`src/rtl/fetch_unit_if.sv`:
```
// Fetch-stage bundle: instruction-memory request/response plus the ID-facing
// instruction output and redirect inputs.
interface fetch_unit_if;
  logic        imem_req;
  logic [31:0] imem_addr;
  logic        imem_ack;
  logic [31:0] imem_rdata;
  logic        id_ready;
  logic        brh;
  logic [31:0] brh_addr;
  logic        out_valid;
  logic [31:0] out_pc;
  logic [31:0] out_inst;

  modport master (
    output imem_req, imem_addr, out_valid, out_pc, out_inst,
    input  imem_ack, imem_rdata, id_ready, brh, brh_addr
  );

  modport slave (
    input  imem_req, imem_addr, out_valid, out_pc, out_inst,
    output imem_ack, imem_rdata, id_ready, brh, brh_addr
  );
endinterface

```
`src/rtl/fetch_unit.sv`:
```
// Instruction fetch stage: issues sequential req/ack reads, buffers returns in a
// small prefetch queue and handles ID redirects, draining any in-flight read.
module fetch_unit #(
  parameter logic [31:0] RESET_PC = 32'h0000_0000,
  parameter int unsigned QDEPTH   = 2,
  parameter logic [31:0] NOP_INST = 32'h0000_0013
) (
  input  logic         clk,
  input  logic         rst,
  fetch_unit_if.master bus
);

  localparam int unsigned PtrW = $clog2(QDEPTH);
  localparam int unsigned CntW = PtrW + 1;
  localparam logic [CntW-1:0] Full = CntW'(QDEPTH);

  typedef enum logic [0:0] {StRun, StDrain} state_e;

  state_e            state_q, state_d;
  logic [31:0]       fetch_pc_q, fetch_pc_d;
  logic [31:0]       drain_addr_q, drain_addr_d;
  logic [CntW-1:0]   count_q, count_d;
  logic [PtrW-1:0]   rd_ptr_q, rd_ptr_d;
  logic [PtrW-1:0]   wr_ptr_q, wr_ptr_d;
  logic [31:0]       pc_mem   [QDEPTH];
  logic [31:0]       inst_mem [QDEPTH];

  logic        valid;
  logic        redirect;
  logic        push;
  logic        pop;
  logic        req;
  logic [31:0] addr;

  assign valid    = (count_q != '0);
  assign redirect = bus.brh & valid;

  always_comb begin
    state_d      = state_q;
    fetch_pc_d   = fetch_pc_q;
    drain_addr_d = drain_addr_q;
    count_d      = count_q;
    rd_ptr_d     = rd_ptr_q;
    wr_ptr_d     = wr_ptr_q;
    req          = 1'b0;
    addr         = fetch_pc_q;
    push         = 1'b0;
    pop          = 1'b0;

    unique case (state_q)
      StRun: begin
        req = rst & (count_q < Full);
        if (redirect) begin
          count_d    = '0;
          rd_ptr_d   = '0;
          wr_ptr_d   = '0;
          fetch_pc_d = bus.brh_addr & 32'hFFFF_FFFC;
          // A read that cannot be withdrawn must complete before the target is fetched
          if (req && !bus.imem_ack) begin
            state_d      = StDrain;
            drain_addr_d = fetch_pc_q;
          end
        end else begin
          push = req & bus.imem_ack;
          pop  = valid & bus.id_ready;
          if (push) begin
            wr_ptr_d   = wr_ptr_q + 1'b1;
            fetch_pc_d = fetch_pc_q + 32'd4;
          end
          if (pop) begin
            rd_ptr_d = rd_ptr_q + 1'b1;
          end
          count_d = count_q + CntW'(push) - CntW'(pop);
        end
      end
      StDrain: begin
        req  = rst;
        addr = drain_addr_q;
        if (bus.imem_ack) begin
          state_d = StRun;
        end
      end
      default: state_d = StRun;
    endcase
  end

  always_ff @(posedge clk or negedge rst) begin
    if (!rst) begin
      state_q      <= StRun;
      fetch_pc_q   <= RESET_PC & 32'hFFFF_FFFC;
      drain_addr_q <= '0;
      count_q      <= '0;
      rd_ptr_q     <= '0;
      wr_ptr_q     <= '0;
    end else begin
      state_q      <= state_d;
      fetch_pc_q   <= fetch_pc_d;
      drain_addr_q <= drain_addr_d;
      count_q      <= count_d;
      rd_ptr_q     <= rd_ptr_d;
      wr_ptr_q     <= wr_ptr_d;
    end
  end

  // Entry contents need no reset; validity is tracked by count_q
  always_ff @(posedge clk) begin
    if (push) begin
      pc_mem[wr_ptr_q]   <= fetch_pc_q;
      inst_mem[wr_ptr_q] <= bus.imem_rdata;
    end
  end

  assign bus.imem_req  = req;
  assign bus.imem_addr = addr;
  assign bus.out_valid = valid;
  assign bus.out_pc    = valid ? pc_mem[rd_ptr_q] : 32'h0;
  assign bus.out_inst  = valid ? inst_mem[rd_ptr_q] : NOP_INST;

endmodule
```
`src/flat_wrapper.sv`:
```
// flat-port wrapper written by rule: the top's interface ports become plain ports
module fetch_unit_flat 
#(
  parameter logic [31:0] RESET_PC = 32'h0000_0000,
  parameter int unsigned QDEPTH   = 2,
  parameter logic [31:0] NOP_INST = 32'h0000_0013
)
  (clk, rst, bus_imem_req, bus_imem_addr, bus_out_valid, bus_out_pc, bus_out_inst, bus_imem_ack, bus_imem_rdata, bus_id_ready, bus_brh, bus_brh_addr);
  fetch_unit_if bus_i ();
  input  logic clk;
  input  logic rst;
  output wire logic [$bits(bus_i.imem_req)-1:0] bus_imem_req;
  output wire logic [$bits(bus_i.imem_addr)-1:0] bus_imem_addr;
  output wire logic [$bits(bus_i.out_valid)-1:0] bus_out_valid;
  output wire logic [$bits(bus_i.out_pc)-1:0] bus_out_pc;
  output wire logic [$bits(bus_i.out_inst)-1:0] bus_out_inst;
  input wire logic [$bits(bus_i.imem_ack)-1:0] bus_imem_ack;
  input wire logic [$bits(bus_i.imem_rdata)-1:0] bus_imem_rdata;
  input wire logic [$bits(bus_i.id_ready)-1:0] bus_id_ready;
  input wire logic [$bits(bus_i.brh)-1:0] bus_brh;
  input wire logic [$bits(bus_i.brh_addr)-1:0] bus_brh_addr;
  assign bus_imem_req = bus_i.imem_req;
  assign bus_imem_addr = bus_i.imem_addr;
  assign bus_out_valid = bus_i.out_valid;
  assign bus_out_pc = bus_i.out_pc;
  assign bus_out_inst = bus_i.out_inst;
  assign bus_i.imem_ack = bus_imem_ack;
  assign bus_i.imem_rdata = bus_imem_rdata;
  assign bus_i.id_ready = bus_id_ready;
  assign bus_i.brh = bus_brh;
  assign bus_i.brh_addr = bus_brh_addr;
  fetch_unit #(.RESET_PC(RESET_PC), .QDEPTH(QDEPTH), .NOP_INST(NOP_INST)) u_core (.clk(clk), .rst(rst), .bus(bus_i));
endmodule
```
`config.mk`:
```
export PLATFORM = asap7
export DESIGN_NAME = fetch_unit_flat
export DESIGN_NICKNAME = d
export VERILOG_FILES = /design/src/rtl/fetch_unit_if.sv /design/src/rtl/fetch_unit.sv /design/src/flat_wrapper.sv
export SDC_FILE = /design/constraint.sdc
export NUM_CORES = 1
export LEC_CHECK = 0
export BUFFER_PORTS_ARGS = -buffer_cell BUFx2_ASAP7_75t_R
export CAP_MARGIN = 20
export CORE_MARGIN = 1.5
export CORE_UTILIZATION = 62
export CORNER = TC
export CTS_CLUSTER_DIAMETER = 50
export CTS_CLUSTER_SIZE = 30
export DETAILED_ROUTE_END_ITERATION = 12
export MAX_ROUTING_LAYER = M5
export PLACE_DENSITY = 0.85
export SKIP_LAST_GASP = 1
export SYNTH_ARGS = -nofsm -noshare
export SYNTH_HDL_FRONTEND = slang
export SYNTH_SLANG_ARGS = --single-unit
```
`constraint.sdc`:
```
# times in ps, capacitances in fF
create_clock -name clk -period 969 [get_ports clk]
set_input_delay 242.25 -clock clk [delete_from_list [all_inputs] [get_ports clk]]
set_output_delay 242.25 -clock clk [all_outputs]
set_load 2 [all_outputs]
```
`asap7_excerpts/config.mk`:
```
# Some lines of asap7/config.mk
# A value set with ?= is a default, which the design's own settings replace.
export DONT_USE_CELLS          = *x1p*_ASAP7* *xp*_ASAP7*
export DONT_USE_CELLS          += SDF* ICG*
export IO_PLACER_H             ?= M4
export IO_PLACER_V             ?= M5
export MIN_ROUTING_LAYER       ?= M2
export MIN_CLK_ROUTING_LAYER   ?= M4
export MAX_ROUTING_LAYER       ?= M7
```
`asap7_excerpts/tech.lef`:
```
# Some lines of asap7/lef/asap7_tech_1x_201209.lef
LAYER M2
  TYPE ROUTING ;
  DIRECTION HORIZONTAL ;
  WIDTH 0.018 ;
  PITCH 0.045 0.036 ;
END M2
LAYER M3
  TYPE ROUTING ;
  DIRECTION VERTICAL ;
  PITCH 0.036 ;
  WIDTH 0.018 ;
END M3
LAYER M4
  TYPE ROUTING ;
  DIRECTION HORIZONTAL ;
  PITCH 0.048 ;
  WIDTH 0.024 ;
END M4
LAYER M5
  TYPE ROUTING ;
  DIRECTION VERTICAL ;
  PITCH 0.048 ;
  WIDTH 0.024 ;
END M5
LAYER M6
  TYPE ROUTING ;
  DIRECTION HORIZONTAL ;
  PITCH 0.064 ;
  WIDTH 0.032 ;
END M6
LAYER M7
  TYPE ROUTING ;
  DIRECTION VERTICAL ;
  PITCH 0.064 ;
  WIDTH 0.032 ;
  TYPE ROUTING ;
  DIRECTION VERTICAL ;
END M7
# Some lines of asap7/lef/asap7sc7p5t_28_R_1x_220121a.lef
SITE asap7sc7p5t
  CLASS CORE ;
  SIZE 0.054 BY 0.270 ;
END asap7sc7p5t
```
`asap7_excerpts/setRC.tcl`:
```
# Some lines of asap7/setRC.tcl
# Resistance in kohm and capacitance in fF, per um of wire. Final timing uses extracted values instead.
set_layer_rc -layer M2 -resistance 4.62311E-02 -capacitance 1.84542E-01
set_layer_rc -layer M3 -resistance 3.63251E-02 -capacitance 1.53955E-01
set_layer_rc -layer M4 -resistance 2.03083E-02 -capacitance 1.89434E-01
set_layer_rc -layer M5 -resistance 1.93005E-02 -capacitance 1.71593E-01
set_layer_rc -layer M6 -resistance 1.18619E-02 -capacitance 1.76146E-01
set_layer_rc -layer M7 -resistance 1.25311E-02 -capacitance 1.47030E-01
set_wire_rc -signal -resistance 3.23151E-02 -capacitance 1.73323E-01
set_wire_rc -clock -resistance 5.13971E-02 -capacitance 1.44549E-01
```
`asap7_excerpts/cells.lib`:
```
/* An excerpt, not the whole library; the values are those that the flow read. Cells: for some kinds
   of gate, the type with the most instances after synthesis (run 1). Some cells of the worst setup
   path after layout (run 1) are included. Delay tables are given for some arcs of that path. The
   other tables are samples, cut to their first index points. Units and nominal conditions, the same
   in each file, are given once. Everything else is left out. */
/* asap7/lib/NLDM/asap7sc7p5t_AO_RVT_TT_nldm_211120.lib.gz */
library (asap7sc7p5t_AO_RVT_TT_nldm_211120) {
  delay_model : table_lookup;
  capacitive_load_unit (1,ff);
  leakage_power_unit : "1pW";
  time_unit : "1ps";
  voltage_unit : "1V";
  nom_temperature : 25;
  nom_voltage : 0.7;
  operating_conditions (PVT_0P7V_25C) {
    process : 1;
    temperature : 25;
    voltage : 0.7;
  }
  cell (AO21x1_ASAP7_75t_R) {
    area : 0.08748;
    leakage_power () {
      value : 121.333;
    }
    pin (Y) {
      direction : output;
      function : "(A1 * A2) + (B)";
      max_capacitance : 46.08;
    }
    pin (A1) {
      direction : input;
      capacitance : 0.556025;
    }
    pin (A2) {
      direction : input;
      capacitance : 0.57002;
    }
    pin (B) {
      direction : input;
      capacitance : 0.570737;
    }
  }
}
/* asap7/lib/NLDM/asap7sc7p5t_INVBUF_RVT_TT_nldm_220122.lib.gz */
library (asap7sc7p5t_INVBUF_RVT_TT_nldm_211120) {
  lu_table_template (delay_template_7x7_x1) {
    variable_1 : input_net_transition;
    variable_2 : total_output_net_capacitance;
  }
  cell (INVx1_ASAP7_75t_R) {
    area : 0.04374;
    leakage_power () {
      value : 51.1588;
    }
    pin (Y) {
      direction : output;
      function : "!A";
      max_capacitance : 46.08;
    }
    pin (A) {
      direction : input;
      capacitance : 0.619928;
    }
  }
  cell (INVx2_ASAP7_75t_R) {
    area : 0.05832;
    pin (Y) {
      direction : output;
      function : "!A";
      max_capacitance : 92.16;
      timing () {
        related_pin : "A";
        timing_sense : negative_unate;
        timing_type : combinational;
        cell_fall (delay_template_7x7_x1) {
          index_1 ("5, 10, 20, 40, 80, 160, 320");
          index_2 ("1.44, 2.88, 5.76, 11.52, 23.04, 46.08, 92.16");
          values ( \
            "5.72438, 8.12161, 12.8499, 22.1735, 40.862, 78.2716, 153.012", \
            "7.30973, 9.83937, 14.5092, 23.8839, 42.5137, 79.938, 154.639", \
            "9.59509, 12.9774, 18.1067, 27.4291, 46.1422, 83.5147, 158.124", \
            "12.5998, 17.2747, 24.2315, 34.7631, 53.3924, 90.5851, 165.239", \
            "16.4394, 22.9061, 32.6405, 46.77, 67.9027, 104.956, 179.416", \
            "21.1929, 30.1373, 43.4081, 62.7872, 91.71, 134.283, 208.809", \
            "26.7563, 38.9331, 57.5861, 84.5454, 124.127, 182.486, 267.653" \
          );
        }
      }
    }
    pin (A) {
      direction : input;
      capacitance : 1.19281;
    }
  }
}
/* asap7/lib/NLDM/asap7sc7p5t_OA_RVT_TT_nldm_211120.lib.gz */
library (asap7sc7p5t_OA_RVT_TT_nldm_211120) {
  cell (OA21x2_ASAP7_75t_R) {
    area : 0.10206;
    leakage_power () {
      value : 177.822;
    }
    pin (Y) {
      direction : output;
      function : "(A1 * B) + (A2 * B)";
      max_capacitance : 92.16;
    }
    pin (A1) {
      direction : input;
      capacitance : 0.554684;
    }
    pin (A2) {
      direction : input;
      capacitance : 0.584891;
    }
    pin (B) {
      direction : input;
      capacitance : 0.572654;
    }
  }
}
/* asap7/lib/NLDM/asap7sc7p5t_SEQ_RVT_TT_nldm_220123.lib */
library (asap7sc7p5t_SEQ_RVT_TT_nldm_220123) {
  lu_table_template (delay_template_7x7) {
    variable_1 : input_net_transition;
    variable_2 : total_output_net_capacitance;
  }
  power_lut_template (passive_power_template_7x1) {
    variable_1 : input_transition_time;
  }
  cell (DFFASRHQNx1_ASAP7_75t_R) {
    area : 0.37908;
    pin (QN) {
      direction : output;
      function : "IQN";
      max_capacitance : 46.08;
      timing () {
        related_pin : "CLK";
        timing_sense : non_unate;
        timing_type : rising_edge;
        cell_rise (delay_template_7x7) {
          index_1 ("5, 10, 20, 40, 80, 160, 320");
          index_2 ("0.72, 1.44, 2.88, 5.76, 11.52, 23.04, 46.08");
          values ( \
            "51.286, 56.4726, 65.0016, 79.1087, 103.387, 149.391, 240.437", \
            "53.0107, 58.1956, 66.7304, 80.8384, 105.117, 151.12, 242.151", \
            "56.3661, 61.5683, 70.0939, 84.197, 108.496, 154.343, 245.679", \
            "61.9452, 67.1315, 75.668, 89.7751, 114.05, 160.054, 251.087", \
            "69.8395, 75.034, 83.5705, 97.6775, 121.97, 167.944, 259.157", \
            "80.5917, 85.7686, 94.3048, 108.414, 132.658, 178.637, 269.669", \
            "94.6007, 99.7828, 108.309, 122.414, 146.703, 192.672, 283.54" \
          );
        }
      }
    }
    pin (CLK) {
      direction : input;
      capacitance : 0.462899;
    }
    pin (D) {
      direction : input;
      capacitance : 0.561679;
    }
    pin (RESETN) {
      direction : input;
      capacitance : 0.73979;
    }
    pin (SETN) {
      direction : input;
      capacitance : 1.07945;
    }
    ff (IQN,IQNN) {
      clear : "!SETN";
      clocked_on : "CLK";
      next_state : "!D";
      preset : "!RESETN";
    }
  }
  cell (DFFHQNx1_ASAP7_75t_R) {
    area : 0.2916;
    leakage_power () {
      value : 229.737;
    }
    pin (QN) {
      direction : output;
      function : "IQN";
      max_capacitance : 46.08;
    }
    pin (CLK) {
      direction : input;
      capacitance : 0.474736;
      internal_power () {
        when : "(!D * !QN)";
        fall_power (passive_power_template_7x1) {
          index_1 ("5, 10");
          values ( \
            "0.573837, 0.570405" \
          );
        }
      }
    }
    pin (D) {
      direction : input;
      capacitance : 0.558822;
    }
    ff (IQN,IQNN) {
      clocked_on : "CLK";
      next_state : "!D";
    }
  }
}
/* asap7/lib/NLDM/asap7sc7p5t_SIMPLE_RVT_TT_nldm_211120.lib.gz */
library (asap7sc7p5t_SIMPLE_RVT_TT_nldm_211120) {
  lu_table_template (delay_template_7x7_x1) {
    variable_1 : input_net_transition;
    variable_2 : total_output_net_capacitance;
  }
  power_lut_template (power_template_7x7_x1) {
    variable_1 : input_transition_time;
    variable_2 : total_output_net_capacitance;
  }
  cell (NAND2x1_ASAP7_75t_R) {
    area : 0.08748;
    leakage_power () {
      value : 91.2355;
    }
    pin (Y) {
      direction : output;
      function : "(!A) + (!B)";
      max_capacitance : 46.08;
      timing () {
        related_pin : "A";
        timing_sense : negative_unate;
        timing_type : combinational;
        cell_rise (delay_template_7x7_x1) {
          index_1 ("5, 10, 20, 40, 80, 160, 320");
          index_2 ("0.72, 1.44, 2.88, 5.76, 11.52, 23.04, 46.08");
          values ( \
            "10.3771, 13.3413, 19.1228, 30.5845, 53.379, 98.8811, 189.833", \
            "12.0925, 15.154, 20.9162, 32.3863, 55.2153, 100.62, 191.583", \
            "15.7507, 18.7545, 24.5881, 36.0576, 58.8838, 104.254, 195.214", \
            "21.3315, 25.3203, 32.1452, 43.7216, 66.2966, 111.945, 202.613", \
            "29.1912, 34.8475, 43.9521, 58.3469, 81.6269, 126.7, 217.199", \
            "40.4332, 48.1528, 60.5689, 80.4883, 110.823, 157.212, 247.532", \
            "57.4361, 67.6185, 84.5849, 111.54, 153.242, 214.379, 309.309" \
          );
        }
      }
      internal_power () {
        related_pin : "B";
        rise_power (power_template_7x7_x1) {
          index_1 ("5, 10, 20");
          index_2 ("0.72, 1.44, 2.88");
          values ( \
            "0.193895, 0.201608, 0.207855", \
            "0.186267, 0.19231, 0.1993", \
            "0.178721, 0.183319, 0.190284" \
          );
        }
      }
    }
    pin (A) {
      direction : input;
      capacitance : 0.990183;
    }
    pin (B) {
      direction : input;
      capacitance : 0.990331;
    }
  }
}
```
Cells and area after synthesis (run 1), for the excerpt's cell types
{"lib_cell": "NAND2x1", "n": 133, "total_area_um2": 11.635}
{"lib_cell": "DFFHQNx1", "n": 124, "total_area_um2": 36.158}
{"lib_cell": "AO21x1", "n": 98, "total_area_um2": 8.573}
{"lib_cell": "OA21x2", "n": 93, "total_area_um2": 9.492}
{"lib_cell": "INVx1", "n": 87, "total_area_um2": 3.805}
{"lib_cell": "DFFASRHQNx1", "n": 65, "total_area_um2": 24.640}
{"lib_cell": "other types (27)", "n": 455, "total_area_um2": 44.571}
{"lib_cell": "all cells", "n": 1055, "total_area_um2": 138.874}

Slew, load and delay along the final worst setup path (run 1)
Loads are pin plus wire capacitance. Wire resistance can move a delay away from a plain table lookup.
{"block": "layout_launch", "path_kind": "register to output", "launch_clk_at_ps": 87.9}
{"lib_cell": "DFFASRHQNx1", "arc": "CLK to QN", "edge_in_out": "rise to rise", "input_wire_delay_ps": 0.0, "input_slew_ps": 23.1, "fanout": 21, "load_cap_fF": 17.01, "cell_delay_ps": 130.3, "out_arrival_ps": 218.1}
{"lib_cell": "INVx2", "arc": "A to Y", "edge_in_out": "rise to fall", "input_wire_delay_ps": 1.1, "input_slew_ps": 165.3, "fanout": 51, "load_cap_fF": 49.43, "cell_delay_ps": 130.9, "out_arrival_ps": 350.1}
{"lib_cell": "NAND2x1", "arc": "A to Y", "edge_in_out": "fall to rise", "input_wire_delay_ps": 26.2, "input_slew_ps": 219.8, "fanout": 1, "load_cap_fF": 0.70, "cell_delay_ps": 46.5, "out_arrival_ps": 422.8}
{"lib_cell": "OA21x2", "arc": "B to Y", "edge_in_out": "rise to rise", "input_wire_delay_ps": 0.1, "input_slew_ps": 46.0, "fanout": 1, "load_cap_fF": 0.57, "cell_delay_ps": 28.0, "out_arrival_ps": 450.8}
{"lib_cell": "BUFx2", "arc": "A to Y", "edge_in_out": "rise to rise", "input_wire_delay_ps": 0.0, "input_slew_ps": 15.7, "fanout": 1, "load_cap_fF": 2.18, "cell_delay_ps": 22.4, "out_arrival_ps": 473.3}
{"block": "layout_path_end", "arrival_time_ps": 473.5, "t_required_ps": 726.8, "path_slack_ps": 253.3}

==> impl_results.rst, run 1 <==
.. list-table::
   :header-rows: 1

   * - Metric
     - Value
   * - Clock tree from TritonCTS
     - done
   * - Power density normalized to cell area
     - 7249 mW/mm2
   * - Num Clock Sinks
     - 189
   * - Fraction of final layout cells with drive strength greater than 1
     - 0.3614
   * - Detailed-routed wire length on M3
     - 1.369 mm
   * - Wire length reported by the detailed router
     - 2.919 mm
   * - Count of buffer and inverter cells on the critical path
     - 2
   * - Kind of capture point of the worst setup path
     - output pin
   * - # IOs
     - 167
   * - Clk pwr share
     - 0.174
   * - Largest net degree at the start of global routing
     - 123
   * - Count of input and output buffers
     - 160
   * - Number of synthesized register bits
     - 189
   * - Number of design rule violations left after detail routing
     - 0
   * - Slowest stage cell on the critical path
     - INVx2
   * - Total Die Area
     - 322.8 um2
   * - Worst setup skew after layout
     - 8.307 ps
   * - Leakage power total
     - 125.8 nW
   * - Outcome
     - complete, no violations
   * - Number of filler instances in the final layout
     - 1110
   * - Number of buffers inserted by post-CTS setup repair
     - 0
   * - Slew headroom
     - 0.1817
   * - Average wire per cell in the routed design
     - 2.175 um
   * - Worst supply voltage drop on vdd
     - 2138 uV
   * - Global placement routability congestion
     - 0.5760
   * - Post-cts sizing count
     - 0
   * - Cell area reported after detailed placement
     - 150.6 um2
   * - Total track usage
     - 0.1404
   * - Sequential element share of the synthesized area
     - 0.4378
   * - Switching fraction of total power
     - 0.3573
   * - Worst EP arrival
     - 473 ps
   * - Effective utilization at floorplan
     - 0.6391
   * - Routed wire length on M4
     - 352 um
   * - Total standard cell area after synthesis
     - 138.9 um2
   * - Router iterations before antenna repair
     - 4
   * - Sequential share of power
     - 0.442
   * - Cell count after synthesis
     - 1055
   * - Post-route M2 wirelength
     - 1.069 mm
   * - Post-detail-place hpwl
     - 2.019 mm
   * - CTS clock-pin slew for the worst setup and hold paths
     - 23 ps
   * - Number of global-route vias before repair
     - 9016
   * - Post-route cell area
     - 157.7 um2
   * - Nets@finish
     - 1290
   * - Setup total negative slack
     - 0 ps
   * - Critical path peak fanout
     - 51
   * - CTS root buf
     - BUFx4
   * - Slowest Stage Delay on Critical Path
     - 131 ps
   * - Utilization after layout
     - 0.7256
   * - Worst-skew pair later-pin latency
     - 88 ps
   * - Maximum achievable frequency
     - 1397 MHz
   * - Floorplan die height
     - 17.97 um
   * - Clock buffer depth
     - 2
   * - Post-route fraction of the period consumed by the critical path
     - 0.7386
   * - Die outline width
     - 17.97 um
   * - Number of max-cap violations
     - 0
   * - Global-route wire length before repair
     - 4.561 mm
   * - Count of yosys warnings during synthesis
     - 1
   * - Startpoint class of the critical path
     - flop
   * - Cells along the critical path
     - INVx2 > NAND2x1 > OA21x2 > BUFx2
   * - Multi-input combinational cell area
     - 67.36 um2
   * - Area growth from synthesis to layout
     - 13.53%
   * - WS Path Type
     - flop to output pin
   * - Count of H-tree levels built during CTS
     - 4
   * - Max-slew violation total from the final report
     - 0
   * - Final setup violation count
     - 0
   * - Type of the most critical hold path
     - flop to flop
   * - Post-DRT Antenna Nets
     - 0
   * - Family with the most delay on the worst path
     - buffers and inverters
   * - TritonCTS Buffers
     - 17
   * - Number of DRC markers after the initial detailed-route iteration
     - 249
   * - Internal power
     - 0.7344 mW
   * - Final hold violation count
     - 0
   * - Combined flip-flop and latch cell area
     - 60.80 um2
   * - Distinct cell type count of the synthesized netlist
     - 33
   * - Worst slew pin tran
     - 261.8 ps
   * - Minimum clock period after layout
     - 715.7 ps
   * - Placeable core area
     - 217.3 um2
   * - Post-cts hold buffer count
     - 0
   * - Net switching power of the design
     - 0.4084 mW
   * - Ant. Diodes
     - 0
   * - Vias after detailed routing
     - 9943
   * - Number of placement rows
     - 54
   * - Combinational cell fraction of total power
     - 0.384
   * - Total congestion overflow
     - 0
   * - Unrepaired setup endpoints after global routing
     - no
   * - Vias per Instance
     - 7.409
   * - Mean Syn Cell Area
     - 0.1316 um2
   * - Data required time of the worst path
     - 727 ps
==> worst reg2reg max path, stage by stage, from the launching register on <==
cell and delay [ps]:
DFFASRHQNx1 130, AND4x1 74, OA21x2 71, AND2x2 94, BUFx3 93, NOR2x1 30, AO21x1 26
==> metrics by stage <==
step	hold slack (ps)	setup slack (ps)	cells	power [mW]
finish	53.22	253.3	1342	1.143
global route	55.02	233.2	1342	1.179
CTS	53.80	263.4	1342	1.144
detailed placement	53.93	344.8	1310	0.9509
global placement	53.50	346.1	1310	0.9440
floorplan	52.25	462.4	1122	0.8653
==> placed cells by master, fill, tap and decap left out, drive strengths merged <==
cell,count
TIEHI,65
OA21,93
NOR2,45
AO32,10
OR2,11
INV,93
OAI21,14
AO22,6
BUF,186
OR5,5
AOI22,6
AND3,21
NAND3,2
NAND2,134
OR4,16
OA211,65
AO221,2
TIELO,4
OAI22,2
XNOR2,2
DFFHQN,124
CKINVDC,8
OA222,1
AND2,71
AND4,2
DFFASRHQN,65
OR3,34
AO21,98
AOI21,49
==> final timing paths <==
check	to	slack, ps	cells past startpoint	from
max in group asynchronous	u_core.fetch_pc_q[20]	683	2	rst
worst min-delay path	u_core.pc_mem[0][8]	53	1	u_core.pc_mem[0][8]
worst min register to register	u_core.pc_mem[0][8]	53	1	u_core.pc_mem[0][8]
worst max register to register	u_core.inst_mem[0][6]	441	6	u_core.state_q
min in group asynchronous	u_core.fetch_pc_q[10]	199	2	rst
worst max-delay path	bus_imem_addr[28]	253	4	u_core.state_q
==> cell families after synthesis <==
kind of cell / count (synthesis) / synth area share
flip-flops: 189 / 0.4378
XOR/XNOR: 2 / 0.002310
other: 2 / 0.0006299
buffers and inverters: 175 / 0.07654
AO/OA/AOI/OAI: 346 / 0.2635
AND/OR/NAND/NOR: 341 / 0.2192
==> power groups by stage <==
| stage | Combinational (mW) | Sequential, mW | Clock (mW) |
|---|---|---|---|
| 2_1_floorplan | 0.373 | 0.492 | 0 |
| 3_3_place_gp | 0.433 | 0.511 | 0 |
| 3_5_place_dp | 0.438 | 0.513 | 0 |
| 4_1_cts | 0.440 | 0.504 | 0.200 |
| 5_1_grt | 0.462 | 0.511 | 0.207 |
| 6_report | 0.439 | 0.505 | 0.199 |
==> Yosys cell counts <==
master,n,area share
NAND2x1,133,0.084
DFFHQNx1,124,0.26
AO21x1,98,0.062
OA21x2,93,0.068
INVx1,87,0.027
BUFx2,78,0.041
AND2x2,71,0.045
DFFASRHQNx1,65,0.18
OA211x2,65,0.055
AOI21x1,49,0.041
NOR2x1,45,0.028
OR3x1,34,0.021
AND3x1,21,0.013
OR4x1,16,0.012
OAI21x1,14,0.012
OR2x2,11,0.0069
AO32x1,10,0.0084
AOI22x1,6,0.0063
AO22x1,5,0.0047
OR5x1,5,0.0042
BUFx3,4,0.0025
BUFx4f,3,0.0025
BUFx6f,3,0.0031
AND4x1,2,0.0015
AO221x1,2,0.0021
NAND3x1,2,0.0023
OAI22x1,2,0.0021
XNOR2x2,2,0.0023
AO22x2,1,0.0010
NAND2x2,1,0.0010
OA222x2,1,0.0013
TIEHIx1,1,0.00031
TIELOx1,1,0.00031
==> area by class of cell <==
type / count / share of cell area
tie cells: 69 / 0.01914
clock buffers: 18 / 0.02414
multi-input cells: 689 / 0.4272
flip-flops and latches: 189 / 0.3856
repair buffers: 168 / 0.07879
inverters: 87 / 0.02423
well taps: 108 / 0.01997
clock inverters: 14 / 0.02090
==> routing by layer <==
layer | track usage | part of all wire
M2 | 0.2572 | 0.37
M3 | 0.2065 | 0.47
M4 | 0.03204 | 0.12
M5 | 0.03289 | 0.044
M6 | - | 0
M7 | - | 0
==> registers in the layout (all words and copies together), names as in the netlist <==
signal,cells
u_core.count_q,2
u_core.pc_mem,60
u_core.wr_ptr_q,1
u_core.rd_ptr_q,1
u_core.inst_mem,64
u_core.drain_addr_q,30
u_core.state_q,1
u_core.fetch_pc_q,30
Note: power is estimated with default switching activity, not from simulation.
==> run 2, diff against run 1 <==
- CORE_UTILIZATION: 62 -> 52
- PLACE_DENSITY: 0.85 -> 0.76
- clock period: 969 -> 575 ps (I/O delays scaled with it)
==> run 2 against run 1 <==
Effect of this change:
- routed wire length rose by 3.7%
- clock power rose by 69%
- critical path depth rose by 1
- sequential share of layout area fell by 0.29 points
- critical path type unchanged
- clock-buffer cell count did not move
- flip-flop and latch count did not move
- die area rose by 16%
- via count rose by 0.51%
==> impl_results.rst, run 2 (synthesis gave the netlist of run 1 again) <==
.. list-table::
   :header-rows: 1

   * - Metric
     - Value
   * - Critical Path Stages
     - 5
   * - # IOs
     - 167
   * - Floorplan die height
     - 19.34 um
   * - Final hold violation count
     - 0
   * - Multi-input combinational cell area
     - 67.36 um2
   * - Post-route total power
     - 1.931 mW
   * - Cell area reported after detailed placement
     - 151.6 um2
   * - Wire length reported by the detailed router
     - 3.028 mm
   * - Vias per Instance
     - 7.343
   * - Combined flip-flop and latch cell area
     - 60.80 um2
   * - Number of filler instances in the final layout
     - 1421
   * - Global placement routability congestion
     - 0.6032
   * - Effective utilization at floorplan
     - 0.5257
   * - Reg2reg setup slack
     - 141 ps
   * - Largest net degree at the start of global routing
     - 75
   * - Worst EP arrival
     - 385 ps
   * - Final setup violation count
     - 0
   * - Count of H-tree levels built during CTS
     - 4
   * - Fraction of final layout cells with drive strength greater than 1
     - 0.3650
   * - Utilization after layout
     - 0.6013
   * - Unrepaired setup endpoints after global routing
     - no
   * - Leading cell types in the layout, fill and taps excluded
     - 160 x BUFx2, 133 x NAND2x1, 124 x DFFHQNx1, 98 x AO21x1, 93 x OA21x2
   * - Post-route cell area
     - 158.8 um2
   * - Cells along the critical path
     - BUFx3 > INVx2 > NAND2x1 > OA21x2 > BUFx2
   * - Max reg flops
     - 64
   * - Critical path peak fanout
     - 45
   * - Clock buffer depth
     - 2
   * - Post-cts hold buffer count
     - 0
   * - Leading cell type in the layout, fill and taps excluded
     - BUFx2
   * - Total congestion overflow
     - 0
   * - Slew headroom
     - 0.2575
   * - Type of the most critical hold path
     - flop to flop
   * - Ant. Diodes
     - 0
   * - Worst-skew pair later-pin latency
     - 88 ps
   * - CTS clock-pin slew for the worst setup and hold paths
     - 22 ps
   * - Top reg by flops
     - u_core.inst_mem
   * - Post-cts sizing count
     - 0
   * - Startpoint class of the critical path
     - flop
   * - Minimum clock period after layout
     - 528.3 ps
   * - Vias after detailed routing
     - 9994
   * - Worst slew pin tran
     - 237.6 ps
   * - Count of input and output buffers
     - 160
   * - Power density normalized to cell area
     - 12160 mW/mm2
   * - Worst supply voltage drop on vdd
     - 5283 uV
   * - Placed Cells
     - 1329
   * - Total track usage
     - 0.1252
   * - Registers with the most flip-flops
     - u_core.inst_mem (64), u_core.pc_mem (60)
   * - Worst setup skew after layout
     - 8.242 ps
   * - Outcome
     - complete, no violations
   * - Global-route wire length before repair
     - 4.628 mm
   * - Maximum achievable frequency
     - 1893 MHz
   * - Max-slew violation total from the final report
     - 0
   * - Slowest stage cell on the critical path
     - INVx2
   * - Number of design rule violations left after detail routing
     - 0
   * - Leakage power total
     - 127.1 nW
   * - Die outline width
     - 19.34 um
   * - Router iterations before antenna repair
     - 4
   * - Num Clock Sinks
     - 189
   * - Family with the most delay on the worst path
     - buffers and inverters
   * - Setup total negative slack
     - 0 ps
   * - Clock tree from TritonCTS
     - done
   * - Slowest Stage Delay on Critical Path
     - 76 ps
   * - Count of buffer and inverter cells on the critical path
     - 3
   * - WS Path Type
     - flop to output pin
   * - Total Die Area
     - 374.1 um2
   * - Kind of capture point of the worst setup path
     - output pin
   * - Hold Path Stages
     - 1
   * - Nets@finish
     - 1297
   * - CTS root buf
     - BUFx4
   * - Post-route fraction of the period consumed by the critical path
     - 0.9188
   * - Pre-CTS worst setup slack
     - 63.18 ps
   * - Data required time of the worst path
     - 431 ps
   * - Number of DRC markers after the initial detailed-route iteration
     - 184
   * - Post-detail-place hpwl
     - 2.083 mm
   * - Final WS setup
     - 46.70 ps
   * - Area growth from synthesis to layout
     - 14.38%
   * - Post-DRT Antenna Nets
     - 0
   * - Placeable core area
     - 264.2 um2
   * - Average wire per cell in the routed design
     - 2.225 um
   * - Number of global-route vias before repair
     - 8905
   * - Number of placement rows
     - 60
   * - Number of buffers inserted by post-CTS setup repair
     - 0
   * - Worst hold slack across all endpoints
     - 53.49 ps
   * - TritonCTS Buffers
     - 17
   * - R2r worst-path depth
     - 6
   * - Post-layout instance count excluding filler cells
     - 1361
   * - Number of max-cap violations
     - 0
-- run 2: worst paths after layout --
| kind | end | start |
|---|---|---|
| max in group asynchronous | u_core.fetch_pc_q[4] | rst |
| worst min-delay path | u_core.pc_mem[0][20] | u_core.pc_mem[0][20] |
| worst max register to register | u_core.pc_mem[0][21] | u_core.state_q |
| worst max-delay path | bus_imem_addr[24] | u_core.state_q |
| worst min register to register | u_core.pc_mem[0][20] | u_core.pc_mem[0][20] |
| min in group asynchronous | u_core.fetch_pc_q[13] | rst |
-- run 2: layout make-up --
type	instances	area share
Tie cell	69	0.01900
Clock inverter	14	0.02139
Inverter	87	0.02405
Tap cell	120	0.02203
Timing Repair Buffer	175	0.08279
Multi-Input combinational cell	689	0.4240
Clock buffer	18	0.02396
Sequential cell	189	0.3827
-- run 2: metal layers --
layer  part of all wire  wire, um  track usage  up-vias
M4                 0.11       346      0.02835       85
M6                    0         0            -        0
M1                    -         -            -     3836
M3                 0.45      1373       0.1785      626
M2                 0.40      1212       0.2420     5447
M7                    0         0            -        -
M5                0.031        95      0.02357        0
-- run 2: report_power, final --
| part | total, mW | internal [mW] | switching [mW] | leakage [nW] |
|---|---|---|---|---|
| registers | 0.852 | 0.699 | 0.154 | 40.3 |
| logic | 0.741 | 0.381 | 0.360 | 78.5 |
| clock network | 0.337 | 0.160 | 0.177 | 8.32 |
==> run 3, diff against run 2 <==
- MAX_ROUTING_LAYER: M5 -> default
==> run 3 against run 2 <==
Effect of this change:
- fmax fell by 2.1%
- routed wire length fell by 1.3%
- cell count barely moved
- first-iteration DRC count rose by 48%
- critical path depth did not move
- critical path type unchanged
- sequential share of layout area barely moved
==> impl_results.rst, run 3 (synthesis gave the netlist of run 1 again) <==
.. list-table::
   :header-rows: 1

   * - Metric
     - Value
   * - Outcome
     - complete, no violations
   * - Total congestion overflow
     - 0
   * - Count of input and output buffers
     - 160
   * - Vias per Instance
     - 7.357
   * - TritonCTS Buffers
     - 17
   * - Leading cell type in the layout, fill and taps excluded
     - BUFx2
   * - Detailed-routed wire length on M3
     - 1.377 mm
   * - Slew headroom
     - 0.1242
   * - CTS root buf
     - BUFx4
   * - Number of filler instances in the final layout
     - 1449
   * - R2r worst-path depth
     - 6
   * - Worst-skew pair later-pin latency
     - 88 ps
   * - Post-detail-place hpwl
     - 2.041 mm
   * - Kind of capture point of the worst setup path
     - output pin
   * - Unrepaired setup endpoints after global routing
     - no
   * - Type of the most critical hold path
     - input pin to async pin
   * - Router iterations before antenna repair
     - 4
   * - Final setup violation count
     - 0
   * - Number of buffers inserted by post-CTS setup repair
     - 0
   * - Multi-input combinational cell area
     - 67.36 um2
   * - Largest net degree at the start of global routing
     - 123
   * - Worst slew pin tran
     - 280.3 ps
   * - Number of DRC markers after the initial detailed-route iteration
     - 272
   * - # IOs
     - 167
   * - Ant. Diodes
     - 0
   * - Fraction of final layout cells with drive strength greater than 1
     - 0.3645
   * - Reg2reg setup slack
     - 145 ps
   * - Maximum achievable frequency
     - 1852 MHz
   * - Nets@finish
     - 1296
   * - Clock tree from TritonCTS
     - done
   * - Worst r2r src
     - u_core.state_q
   * - Vias after detailed routing
     - 10010
   * - Worst setup skew after layout
     - 7.844 ps
   * - Global placement routability congestion
     - 0.5559
   * - Critical path peak fanout
     - 122
   * - Leading cell types in the layout, fill and taps excluded
     - 160 x BUFx2, 133 x NAND2x1, 124 x DFFHQNx1, 98 x AO21x1, 93 x OA21x2
   * - Clock buffer depth
     - 2
   * - Num Clock Sinks
     - 189
   * - WS Path Type
     - flop to output pin
   * - Total Die Area
     - 374.1 um2
   * - Number of design rule violations left after detail routing
     - 0
   * - Number of placement rows
     - 60
   * - Minimum clock period after layout
     - 539.9 ps
   * - Wire length reported by the detailed router
     - 2.988 mm
   * - Post-route fraction of the period consumed by the critical path
     - 0.9389
   * - Average wire per cell in the routed design
     - 2.197 um
   * - Startpoint class of the critical path
     - flop
   * - Area growth from synthesis to layout
     - 14.53%
   * - Post-cts hold buffer count
     - 0
   * - Post-DRT Antenna Nets
     - 0
   * - Total track usage
     - 0.09404
   * - Global-route wire length before repair
     - 4.558 mm
   * - Effective utilization at floorplan
     - 0.5257
   * - Die outline width
     - 19.34 um
   * - Data required time of the worst path
     - 431 ps
   * - Combined flip-flop and latch cell area
     - 60.80 um2
   * - CTS clock-pin slew for the worst setup and hold paths
     - 20 ps
   * - Number of max-cap violations
     - 0
   * - Setup total negative slack
     - 0 ps
   * - Worst hold slack across all endpoints
     - 50.70 ps
   * - Max-slew violation total from the final report
     - 0
   * - Placeable core area
     - 264.2 um2
   * - Leakage power total
     - 127.0 nW
   * - Max reg flops
     - 64
   * - Worst EP arrival
     - 396 ps
   * - Worst flop-to-flop path endpoint
     - u_core.pc_mem[0][26]
   * - Count of H-tree levels built during CTS
     - 4
   * - Top reg by flops
     - u_core.inst_mem
   * - Registers with the most flip-flops
     - u_core.inst_mem (64), u_core.pc_mem (60)
   * - Routed wire length on M4
     - 377 um
   * - Post-cts sizing count
     - 0
   * - Floorplan die height
     - 19.34 um
   * - Worst supply voltage drop on vdd
     - 4878 uV
   * - Final hold violation count
     - 0
   * - Number of global-route vias before repair
     - 8864
   * - Power density normalized to cell area
     - 12080 mW/mm2
   * - Post-route M2 wirelength
     - 1.150 mm
[run 3: cell count changes in the layout (fill, tap and decap cells not counted), sizes merged]
cell / previous run / this run
BUF: 193 / 191
CKINVDC: 8 / 10
INV: 93 / 92
[run 3: final cells by class]
cell class	count	share of cell area
inverter	87	0.02402
sequential	189	0.3823
tap	120	0.02200
timing repair buffer	174	0.08287
tie	69	0.01898
clock inverter	15	0.02521
clock buffer	17	0.02118
multi-input combinational	689	0.4235
[run 3: through the flow]
stage               setup WS [ps]  cell area (um2)  total power, mW  instances    util
floorplan                   192.0            141.8            1.458       1122       -
global placement            81.37            151.7            1.597       1328  0.5741
detailed placement          76.23            151.7            1.606       1328  0.5741
CTS                         50.31            159.1            1.926       1360  0.6020
global route                37.85            159.1            1.983       1360  0.6020
finish                      35.11            159.1            1.922       1360  0.6020
[run 3: worst max-delay path by stage]
stage               startpoint                      end  slack [ps]  cells after the start
6_report       u_core.rd_ptr_q          bus_out_inst[4]          35                      5
5_1_grt         u_core.state_q        bus_imem_addr[30]          38                      5
4_1_cts         u_core.state_q        bus_imem_addr[30]          50                      5
3_5_place_dp               rst     u_core.pc_mem[0][24]          76                      6
3_3_place_gp               rst     u_core.pc_mem[0][23]          81                      6
2_1_floorplan          bus_brh  u_core.drain_addr_q[19]         192                      8
[run 3: metal layers]
layer / share of wire / GRT usage / up-vias
M1: - / - / 3834
M5: 0.027 / 0.01978 / 2
M3: 0.46 / 0.1794 / 674
M7: 0 / 0 / -
M6: 0 / 0 / 0
M4: 0.13 / 0.03223 / 85
M2: 0.38 / 0.2301 / 5410
[run 3: power by group]
part / internal (mW) / switching [mW] / total (mW)
clock: 0.146 / 0.182 / 0.329
combinational: 0.383 / 0.359 / 0.742
sequential: 0.698 / 0.153 / 0.851
[run 3: worst max-delay path: stages, from the launching register on]
cell and delay (ps):
DFFASRHQNx1 69, BUFx10 40, AND2x2 63, AO21x1 25, NAND2x1 12, BUFx2 28
